## config.mk

```make
export PLATFORM = asap7
export DESIGN_NAME = bin2csd_core
export DESIGN_NICKNAME = d
export VERILOG_FILES = /design/src/rtl/bin2csd_core.sv
export SDC_FILE = /design/constraint.sdc
export NUM_CORES = 1
export LEC_CHECK = 0
export BUFFER_PORTS_ARGS = -buffer_cell BUFx2_ASAP7_75t_R
export CORE_AREA = 1 1 5.1 5.3
export CORNER = TC
export DETAILED_ROUTE_END_ITERATION = 10
export DIE_AREA = 0 0 6.1 6.3
export PLACE_DENSITY_LB_ADDON = 0.25
export SYNTH_ARGS = -nofsm -noshare
export SYNTH_HDL_FRONTEND = slang
export SYNTH_SLANG_ARGS = --single-unit
```

## constraint.sdc

```tcl
# times in ps, capacitances in fF
create_clock -name clk -period 110 [get_ports clk]
set_clock_uncertainty 5 [all_clocks]
set_input_delay 33 -clock clk [delete_from_list [all_inputs] [get_ports clk]]
set_output_delay 33 -clock clk [all_outputs]
set_load 0.5 [all_outputs]
```

## src/rtl/bin2csd_core.sv

```systemverilog
// Binary to canonical-signed-digit converter: LSB-first carry scan, registered result, 1-cycle latency.
// Define BIN2CSD_CARRY_OUT_EN to add the registered carry-out port co.
module bin2csd_core #(
  parameter int W = 4
) (
  input  logic           clk,
  input  logic           arst_n,
  input  logic [W-1:0]   x,
`ifdef BIN2CSD_CARRY_OUT_EN
  output logic           co,
`endif
  output logic [2*W-1:0] y
);

  // Digit codes: 00 = 0, 01 = +1, 11 = -1.
  localparam logic [1:0] DIG_ZERO = 2'b00;
  localparam logic [1:0] DIG_POS  = 2'b01;
  localparam logic [1:0] DIG_NEG  = 2'b11;

  logic [W:0]     x_ext;
  logic [W:0]     B;
  logic [2*W-1:0] y_d;
  logic [2*W-1:0] y_q;

  assign x_ext = {1'b0, x};

  always_comb begin
    logic carry;
    carry = 1'b0;
    B     = '0;
    y_d   = '0;
    for (int i = 0; i < W; i++) begin
      B[i] = carry;
      // A bit equal to the incoming carry cancels; otherwise look ahead to start or end a run of ones.
      if (x_ext[i] == carry) begin
        y_d[2*i +: 2] = DIG_ZERO;
      end else if (x_ext[i+1]) begin
        y_d[2*i +: 2] = DIG_NEG;
        carry         = 1'b1;
      end else begin
        y_d[2*i +: 2] = DIG_POS;
        carry         = 1'b0;
      end
    end
    B[W] = carry;
  end

  always_ff @(posedge clk or negedge arst_n) begin
    if (!arst_n) begin
      y_q <= '0;
    end else begin
      y_q <= y_d;
    end
  end

  assign y = y_q;

`ifdef BIN2CSD_CARRY_OUT_EN
  logic co_d;
  logic co_q;

  assign co_d = B[W];

  always_ff @(posedge clk or negedge arst_n) begin
    if (!arst_n) begin
      co_q <= 1'b0;
    end else begin
      co_q <= co_d;
    end
  end

  assign co = co_q;
`endif

endmodule

```

# == After elaboration in Yosys (flattened, before gate mapping) ==
# Index checks and enable logic that the tools add are counted.
# totals
reg_bits,8
latch_bits,0
ram_bits,0
rom_bits,0
inputBits,6
word_cells,17
memories,0
# classes
n_addsub,0
n_mul,0
n_div,0
magnitude_cmp,0
eq_ne,3
shift,0
muxes,13
bitwise,0
reduce_logical,0
# ops
cell,count
$mux 2,6
$mux 1,7
$eq 1x1->1,3

# == Logic depth before layout (Yosys ltp) ==
# Gate-level depths: netlist of run 1.
# logic_depth
word_depth,8
ltp_mapped,3
ltp_nobuf,3

# == Worst setup path before layout of run 1 ==
# Ideal clock, no wire load.
# synth_path
path_kind,in2reg
start,input x[2]
end,register y_q[6] (netlist: y[6])
arrival_ps,79.9
slack_ps,3.0
stages,3
cell_sequence,INVx1 OR3x1 OAI21x1
# synth_via
elab_chain_cells,6
# synth_rtl
item,line,source
start: declaration,8,"input logic [W-1:0] x,"
$mux 1,37,end else if (x_ext[i+1]) begin
$mux 1,35,if (x_ext[i] == carry) begin
$eq 1x1->1,35,
$mux 1 *,35,
$eq 1x1->1 *,35,
$mux 1 *,35,
named net y_d[6],22,logic [2*W-1:0] y_d;
end signal: assignment,52,y_q <= y_d;
end: declaration,23,logic [2*W-1:0] y_q;
# Mark *: on every way through the listed nets, which the timed path passes. The rest lies on a longest branch.

# == Worst setup path after layout of run 1 ==
# layout_path
start,register y_q[3] (netlist: y[3])
end,output y[3]
# layout_rtl
item,line,source
end: declaration,12,output logic [2*W-1:0] y
# No word-level cell between the ends.

==> results.txt, run 1 <==
Die area: 38.4 um^2
Top layer used by detailed routing: M5
RSZ-0062 raised after global routing: true
CTS Sinks: 7
Crit path DAT: 120 ps
Worst setup margin: -48.0 ps
Post-synth top cells: INVx1 (9), DFFASRHQNx1 (7), AND2x2 (2), INVx2 (2)
Post-DRT Antenna Nets: 0
Final Critical Period: 158 ps
Top cells by area, synth: DFFASRHQNx1 (62%), INVx1 (9.2%), AND2x2 (4.1%)
DRT iter0 DRCs: 1
Detailed placer's ending HPWL: 55 um
VDD IR max: 4.37 mV
Slew Viols, Final: 0
Clock power share: 41.7%
Synth Flop Type: DFFASRHQNx1
Number of global-route vias before repair: 308
# diodes: 0
Worst EP required: 72 ps
Post-route DRC violation count: 0
Gpl congestion: 0.457
CTS Buf Count: 3
Sequential share of the synthesized area: 61.7%
Die X-Extent: 6.10 um
Row count: 15
Fmax: 6.33 GHz
GRT overflow: 0
Final setup vio count: 7
Min-Delay Path Class: primary input to asynchronous set/reset pin
Fin. Hold Viols: 0
First-pass GRT wire length: 108 um
Combinational Power Share: 18.6%
Slew at the pin with the worst max-slew slack: 30.0 ps
I/O Pins: 14
CORE AREA: 16.4 um^2
Synth Cell Area: 4.30 um^2
Via/cell ratio: 3.14
Adder-Cell Fraction of Synth Area: 0%
Highest net fanout along the worst path: 1
DIE HEIGHT: 6.30 um
M3 routed WL: 23 um
Global Route Usage Sum: 2.29%
# H-tree levels: 1
PD cells: 21200 mW/mm^2
Crit share post-route: 144%
Post-Route WL: 58 um
CP Capture Type: primary output
Sequential Power Share: 39.7%
Net Sw Power: 39.4 uW
Post-synth cell types: 15
DR pass1 iterations: 2
Most common cell in the netlist: INVx1
Mapped Cells: 31
WL M2: 19 um
Total of max-cap violations: 0
Slew HR: 90.6%
Int Pwr: 109 uW
TritonCTS clock tree: done
Post-Place Cells: 80
Largest family of logic cells by synthesized area: simple AND/OR/NAND/NOR gates
Initial Util: 26.2%
Compound-Gate Fraction of Synth Area: 5.08%
Switching Fraction: 26.5%
Cell taking the most area after synthesis: DFFASRHQNx1
Max FFs per register: 7
CTS clk-pin slew, worst paths: 14 ps
Nets: 63
LEAKAGE: 4.33 nW
Critical path class: flop to primary output
Status: finished with violations
Synthesized area per cell: 0.139 um^2
Failing checks: setup timing
CTS Buffer Depth: 2
Root Driver: BUFx2
Share of cells above drive strength 1: 48.2%
Simple-gate share of the synthesized area: 17.6%
Xor/xnor share of the synthesized area: 0%
FF+latch count, synth: 7
Ys Warns: 1
M4 wire length: 10 um
Synth async-reset ratio: 100%
Yosys top cell area share: 61.7%
Count of input and output buffers: 12
Drt wl/cell: 0.674 um
Area Growth Syn to Fin: 63.1%
Cell Count, Final, Fillers Out: 86
Largest net degree at the start of global routing: 8
Total negative slack: -329 ps
Post-CTS Setup Bufs: 0
Vias: 270
Startpoint Class: flop
worst max path at each step:
stage / from / endpoint / slack (ps) / depth (start not counted)
CTS: y[3]$_DFF_PN0_ / y[3] / -49 / 2
finish: y[3]$_DFF_PN0_ / y[3] / -48 / 2
floorplan: x[2] / y[6]$_DFF_PN0_ / 3 / 3
detailed placement: x[2] / y[6]$_DFF_PN0_ / -23 / 4
global route: y[3]$_DFF_PN0_ / y[3] / -53 / 2
global placement: x[2] / y[6]$_DFF_PN0_ / -22 / 4
power groups by stage:
stage / clock [mW] / combinational [mW] / sequential, mW
2_1_floorplan: 0 / 0.0115 / 0.0601
3_3_place_gp: 0 / 0.0250 / 0.0602
3_5_place_dp: 0 / 0.0251 / 0.0602
4_1_cts: 0.0629 / 0.0280 / 0.0591
5_1_grt: 0.0663 / 0.0296 / 0.0592
6_report: 0.0621 / 0.0277 / 0.0591
layout by cell type, fill, tap and decap left out, types with 2 or more instances in the layout:
master / netlist / layout
TIEHIx1: 1 / 7
INVx1: 9 / 9
BUFx3: 0 / 8
INVx2: 2 / 2
DFFASRHQNx1: 7 / 7
AND2x2: 2 / 2
BUFx2: 1 / 11
kinds of logic (layout without fill, tap and decap cells):
group | Yosys count | after routing
buf+inv | 12 | 31
simple gates | 8 | 8
flops | 7 | 7
other cells | 2 | 8
compound gates | 2 | 2
per-layer routing:
metal | GRT usage, % | vias up
M7 | 0 | -
M6 | 0 | 0
M5 | 2.94 | 0
M4 | 1.26 | 4
M3 | 3.74 | 16
M2 | 3.63 | 126
M1 | - | 124
worst max-delay path, stage by stage, from the launching register on:
cell         delay [ps]
DFFASRHQNx1          56
INVx1                11
BUFx3                16
per-stage QoR:
stage                     hold slack (ps)  utilization, %  cell area, um^2  total power [mW]  setup WS [ps]
final                                1.13            42.8             7.01             0.149          -48.0
after global routing                0.743            42.8             7.01             0.155          -52.7
after CTS                            1.14            42.8             7.01             0.150          -48.7
after detailed placement             26.7            39.5             6.47            0.0853          -23.4
after global placement               26.4            39.5             6.47            0.0852          -22.5
after floorplan                      6.84               -             4.56            0.0716           2.96
repair_timing:
action	in CTS	in global routing
hold buffers	2	0
endpoints found under the setup margin	7	7
endpoints found under the hold margin	8	0
resized for setup	7	0
layout make-up:
cell class	instances	area, um^2
Sequential cell	7	2.65
Timing Repair Buffer	16	1.36
Clock buffer	4	0.292
Tie cell	8	0.350
Inverter	11	0.510
Multi-Input combinational cell	10	0.977
Fill cell	97	9.39
Tap cell	30	0.875
(Power assumes the default switching activity.)
==> run 2, diff against run 1 <==
--- a/config.mk
+++ b/config.mk
@@ -5,11 +5,12 @@
 export SDC_FILE = /design/constraint.sdc
 export NUM_CORES = 1
 export LEC_CHECK = 0
-export BUFFER_PORTS_ARGS = -buffer_cell BUFx2_ASAP7_75t_R
 export CORE_AREA = 1 1 5.1 5.3
 export CORNER = TC
+export CTS_CLUSTER_DIAMETER = 25
 export DETAILED_ROUTE_END_ITERATION = 10
 export DIE_AREA = 0 0 6.1 6.3
+export DONT_BUFFER_PORTS = 1
 export PLACE_DENSITY_LB_ADDON = 0.25
 export SYNTH_ARGS = -nofsm -noshare
 export SYNTH_HDL_FRONTEND = slang
==> constraint.sdc (replaced) <==
# times in ps, capacitances in fF
create_clock -name clk -period 137 [get_ports clk]
set_clock_uncertainty 5 [all_clocks]
set_input_delay 41.1 -clock clk [delete_from_list [all_inputs] [get_ports clk]]
set_output_delay 41.1 -clock clk [all_outputs]
set_load 0.5 [all_outputs]
==> results.txt, run 2 (same netlist as run 1, synthesis figures left out) <==
Vias: 238 (-12%)
First-pass GRT wire length: 99 um (-8.3%)
GRT overflow: 0 (unchanged)
Number of global-route vias before repair: 250 (-19%)
Net Sw Power: 28.3 uW (-28%)
CP bufs+invs: 1 (-1)
Largest net degree at the start of global routing: 8 (unchanged)
Cell Count, Final, Fillers Out: 77 (-10%)
Critical path class: flop to primary output
PD cells: 17900 mW/mm^2 (-15%)
Slowest CP cell: DFFASRHQNx1
TritonCTS clock tree: done
Total of max-cap violations: 0 (unchanged)
Int Pwr: 82.3 uW (-25%)
Grt M3 use: 2.85% (-0.90 points)
I/O Pins: 14 (unchanged)
Drt wl/cell: 0.779 um (+16%)
Detailed placer's ending HPWL: 53.7 um (-2.4%)
Slew Viols, Final: 0 (unchanged)
VDD IR max: 3.44 mV (-21%)
Clock power share: 44.6% (+2.9 points)
Nets: 54 (-14%)
Slew at the pin with the worst max-slew slack: 29.4 ps (-0.560 ps)
Gpl congestion: 0.457 (unchanged)
Startpoint Class: flop
Global Route Usage Sum: 2.24% (-0.057 points)
Finished layout cell area: 6.17 um^2 (-12%)
# diodes: 0 (unchanged)
Fill count: 101 (+4.1%)
Sequential Power Share: 42.9% (+3.2 points)
Min-Delay Path Class: primary input to flop
CTS Sinks: 7 (unchanged)
DR pass1 iterations: 2 (unchanged)
Worst path cell trace: INVx1
Worst EP required: 91 ps (+19 ps)
Count of input and output buffers: 0 (-12)
Switching Fraction: 25.6% (-0.87 points)
Share of cells above drive strength 1: 38.3% (-9.9 points)
Most common cell after layout, fill and taps aside: BUFx2
Post-route DRC violation count: 0 (unchanged)
Initial Util: 26.2% (unchanged)
GR Util M4: 1.61% (+0.34 points)
# H-tree levels: 1 (unchanged)
LEAKAGE: 3.18 nW (-27%)
Root Driver: BUFx2
Area Growth Syn to Fin: 43.4%
Post-Route WL: 60 um (+3.4%)
Total negative slack: -80.3 ps (+249 ps)
Row count: 15 (unchanged)
Fmax: 6.72 GHz
CTS clk-pin slew, worst paths: 14 ps (about the same)
Setup WS pre-CTS: 19.3 ps (+42.7 ps)
Max FFs per register: 7 (unchanged)
Post-cts sizing count: 0 (-7)
Register Area: 2.65 um^2 (unchanged)
CP Capture Type: primary output
Status: finished with violations
CTS Buf Count: 3 (unchanged)
CTS Buffer Depth: 2 (unchanged)
Crit path DAT: 103 ps (-17 ps)
Worst setup margin: -11.8 ps (+36.2 ps)
Cell depth of the worst setup path: 1 (-1)
M2 Usage GRT: 4.57% (+0.94 points)
Final Critical Period: 149 ps
Hold Path Stages: 1
Highest net fanout along the worst path: 1 (unchanged)
Final setup vio count: 7 (unchanged)
Fin. Hold Viols: 0 (unchanged)
Crit share post-route: 109%
DRT iter0 DRCs: 6 (+5)
Busiest grt layer: M2
Failing checks: setup timing
Combinational Power Share: 12.5% (-6.1 points)
Most frequent cells in the layout: BUFx2 (11), INVx1 (9), DFFASRHQNx1 (7), TIEHIx1 (7)
Critical path's top delay family: flip-flops
Via/cell ratio: 3.09 (-1.5%)
Multi-input combinational cell area: 0.977 um^2 (unchanged)
Post-DRT Antenna Nets: 0 (unchanged)
Post-Place Cells: 66 (-18%)
DIE HEIGHT: 6.30 um (unchanged)
Worst Hold Launch: x[1]
Hold EP: y[2]$_DFF_PN0_
Post-route core utilization: 37.6% (-5.2 points)
Die X-Extent: 6.10 um (unchanged)
CP max stage delay: 55 ps (about the same)
CORE AREA: 16.4 um^2 (unchanged)
Die area: 38.4 um^2 (unchanged)
RSZ-0062 raised after global routing: true
Area after DPL: 5.37 um^2 (-17%)
Slew HR: 90.8% (+0.17 points)
run 2: what timing repair did:
item,CTS,global route
endpoints found under the setup margin,7,7
hold endpoints to repair,10,2
setup buffers,0,0
pin swaps,0,0
hold buffers,6,1
run 2: cell type report:
cell class              instances  area share, %
flip-flops and latches          7           43.0
repair buffers                  7           8.27
inverters                      11           8.27
clock buffers                   4           4.73
multi-input cells              10           15.8
well taps                      30           14.2
tie cells                       8           5.67
run 2: worst max-delay path by stage:
stage,from,end
after CTS,y[2]$_DFF_PN0_,y[2]
final,y[2]$_DFF_PN0_,y[2]
after detailed placement,x[2],y[6]$_DFF_PN0_
after global placement,x[2],y[6]$_DFF_PN0_
after global routing,y[5]$_DFF_PN0_,y[5]
after floorplan,x[2],y[6]$_DFF_PN0_
run 2: power groups by stage:
| stage | clock network (mW) | registers, mW | logic (mW) |
|---|---|---|---|
| after floorplan | 0 | 0.0482 | 0.00921 |
| after global placement | 0 | 0.0483 | 0.00956 |
| after global routing | 0.0533 | 0.0475 | 0.0152 |
| after CTS | 0.0499 | 0.0475 | 0.0133 |
| final | 0.0493 | 0.0475 | 0.0139 |
| after detailed placement | 0 | 0.0484 | 0.00957 |
run 2: layer usage:
metal,wire length (um),vias up,part of all wire (%)
M6,0,0,0
M2,28,111,47
M1,-,106,-
M5,5,0,8.3
M4,7,4,12
M7,0,-,0
M3,17,17,28
run 2: through the flow:
| stage | power (mW) | hold WS, ps |
|---|---|---|
| after CTS | 0.111 | 0.719 |
| after floorplan | 0.0575 | 14.9 |
| after detailed placement | 0.0580 | 15.1 |
| after global placement | 0.0579 | 15.1 |
| after global routing | 0.116 | 1.15 |
| final | 0.111 | 3.06 |
==> run 3, diff against run 2 <==
--- a/config.mk
+++ b/config.mk
@@ -5,6 +5,7 @@
 export SDC_FILE = /design/constraint.sdc
 export NUM_CORES = 1
 export LEC_CHECK = 0
+export ABC_AREA = 1
 export CORE_AREA = 1 1 5.1 5.3
 export CORNER = TC
 export CTS_CLUSTER_DIAMETER = 25
==> results.txt, run 3 <==
Status: finished with violations
Failing checks: setup timing
Slew HR: 87.7% (-3.1 points)
Total negative slack: -82.3 ps (-2.02 ps)
Finished layout cell area: 6.01 um^2 (-2.6%)
Yosys top cell area share: 63.0% (+1.3 points)
Worst path cell trace: INVx1
Highest net fanout along the worst path: 1 (unchanged)
Die X-Extent: 6.10 um (unchanged)
DRT iter0 DRCs: 0 (-6)
Min-Delay Path Class: primary input to flop
Fmax: 6.70 GHz (-0.39%)
Root Driver: BUFx2
Max FFs per register: 7 (unchanged)
Fill count: 91 (-9.9%)
Area after DPL: 5.28 um^2 (-1.6%)
Critical path class: flop to primary output
CP max stage delay: 55 ps (about the same)
TritonCTS clock tree: done
RSZ-0062 raised after global routing: true
Most common cell in the netlist: INVx1
Drt wl/cell: 0.838 um (+7.5%)
Critical path's top delay family: flip-flops
Worst setup margin: -12.4 ps (-0.580 ps)
Busiest grt layer: M2
CTS Buffer Depth: 2 (unchanged)
Final setup vio count: 7 (unchanged)
Die area: 38.4 um^2 (unchanged)
DIE HEIGHT: 6.30 um (unchanged)
Post-synth top cells: INVx1 (9), DFFASRHQNx1 (7), AND2x2 (3), AOI21x1 (3)
Nets: 51 (-5.6%)
Number of global-route vias before repair: 283 (+13%)
Via/cell ratio: 3.36 (+8.9%)
Mapped Cells: 29 (-6.5%)
Most common cell after layout, fill and taps aside: BUFx2
Most frequent cells in the layout: BUFx2 (10), INVx1 (9), DFFASRHQNx1 (7), TIEHIx1 (7)
First-pass GRT wire length: 112 um (+13%)
VDD IR max: 3.46 mV (+0.74%)
Fin. Hold Viols: 0 (unchanged)
Top cells by area, synth: DFFASRHQNx1 (63%), INVx1 (9.3%), AOI21x1 (8.3%)
Synth async-reset ratio: 100% (unchanged)
CTS Buf Count: 3 (unchanged)
Final Critical Period: 149 ps (+0.580 ps)
Count of input and output buffers: 0 (unchanged)
DR pass1 iterations: 1 (-1)
Post-route core utilization: 36.6% (-0.98 points)
Gpl congestion: 0.457 (unchanged)
Post-Place Cells: 64 (-3.0%)
Grt M3 use: 3.66% (+0.81 points)
Post-route DRC violation count: 0 (unchanged)
Cell Count, Final, Fillers Out: 74 (-3.9%)
FF+latch count, synth: 7 (unchanged)
M2 Usage GRT: 4.89% (+0.32 points)
Synthesized area per cell: 0.145 um^2 (+4.7%)
PD cells: 18600 mW/mm^2 (+3.6%)
GR Util M4: 1.03% (-0.57 points)
CTS clk-pin slew, worst paths: 14 ps (about the same)
Initial Util: 25.7% (-0.53 points)
Crit path DAT: 103 ps (about the same)
Synth Cell Area: 4.21 um^2 (-2.0%)
Synth Flop Type: DFFASRHQNx1
Total of max-cap violations: 0 (unchanged)
LEAKAGE: 2.87 nW (-9.8%)
Global Route Usage Sum: 2.37% (+0.14 points)
CORE AREA: 16.4 um^2 (unchanged)
Row count: 15 (unchanged)
Slew Viols, Final: 0 (unchanged)
# diodes: 0 (unchanged)
Detailed placer's ending HPWL: 53.9 um (+0.37%)
I/O Pins: 14 (unchanged)
GRT overflow: 0 (unchanged)
Slew at the pin with the worst max-slew slack: 39.5 ps (+10.1 ps)
Worst EP required: 91 ps (about the same)
Slowest CP cell: DFFASRHQNx1
CP bufs+invs: 1 (unchanged)
Post-Route WL: 62 um (+3.3%)
Crit share post-route: 109% (+0.42 points)
Ys Warns: 1 (unchanged)
Post-synth cell types: 11 (-4)
CTS Sinks: 7 (unchanged)
Area Growth Syn to Fin: 42.5%
Cell taking the most area after synthesis: DFFASRHQNx1
Post-DRT Antenna Nets: 0 (unchanged)
Largest net degree at the start of global routing: 8 (unchanged)
# H-tree levels: 1 (unchanged)
Startpoint Class: flop
CP Capture Type: primary output
Sequential share of the synthesized area: 63.0% (+1.3 points)
Vias: 249 (+4.6%)
Share of cells above drive strength 1: 31.8% (-6.5 points)
==> run 3: cell types whose count changed in the layout (fill, tap and decap cells not counted) <==
cell / before / now
AOI21x1: 0 / 3
AND2x2: 2 / 3
BUFx2: 11 / 10
INVx2: 2 / 1
NAND2x1: 1 / 0
NAND2x2: 1 / 0
NOR3x1: 0 / 1
OA21x2: 1 / 0
OAI21x1: 1 / 0
OR2x2: 1 / 0
OR3x1: 1 / 0
==> run 3: kinds of logic (layout without fill, tap and decap cells) <==
kind of cell,Yosys count,after routing,share of synthesized area [%]
AO/OA/AOI/OAI,3,3,8.30
buffers and inverters,11,20,12.5
AND/OR/NAND/NOR,6,6,14.2
flip-flops,7,7,63.0
other,2,8,2.08
==> run 3: path summary, 6_finish.rpt <==
check                      cells past startpoint        endpoint      startpoint  slack (ps)
worst max-delay path                           1            y[0]  y[0]$_DFF_PN0_         -12
worst min-delay path                           1  y[0]$_DFF_PN0_            x[0]           1
max in group asynchronous                      2  y[5]$_DFF_PN0_          arst_n         103
min in group asynchronous                      2  y[0]$_DFF_PN0_          arst_n          10
==> run 3: what timing repair did <==
action / 4_1_cts / 5_1_grt
hold buffers: 6 / 0
resized for setup: 0 / 0
setup buffers: 0 / 0
endpoints found under the setup margin: 7 / 7
endpoints found under the hold margin: 10 / 0
==> run 3: report_power, final <==
part           internal, mW  total (mW)  switching (mW)  leakage [nW]
registers            0.0480      0.0490         0.00102          1.17
logic               0.00565      0.0133         0.00763          1.42
clock network        0.0293      0.0493          0.0200         0.273
==> run 3: area by class of cell <==
class | instances | area (um^2) | area share [%]
multi-input combinational | 9 | 0.948 | 15.8
tie | 8 | 0.350 | 5.83
tap | 30 | 0.875 | 14.6
timing repair buffer | 6 | 0.437 | 7.28
clock buffer | 4 | 0.292 | 4.85
sequential | 7 | 2.65 | 44.2
inverter | 10 | 0.452 | 7.52
==> run 3: metal layers <==
metal  wire length (um)  part of all wire, %
M2                   22                   35
M3                   23                   37
M4                   10                   16
M5                    5                  8.1
M6                    0                    0
M7                    0                    0
==> run 3: per-stage QoR <==
step	worst slack, ps	hold WS, ps	total power [mW]
6_report	-12.4	1.20	0.112
4_1_cts	-14.1	0.766	0.113
5_1_grt	-17.9	0.0774	0.116
3_3_place_gp	21.7	15.1	0.0592
3_5_place_dp	22.6	15.1	0.0593
2_1_floorplan	26.9	14.9	0.0587
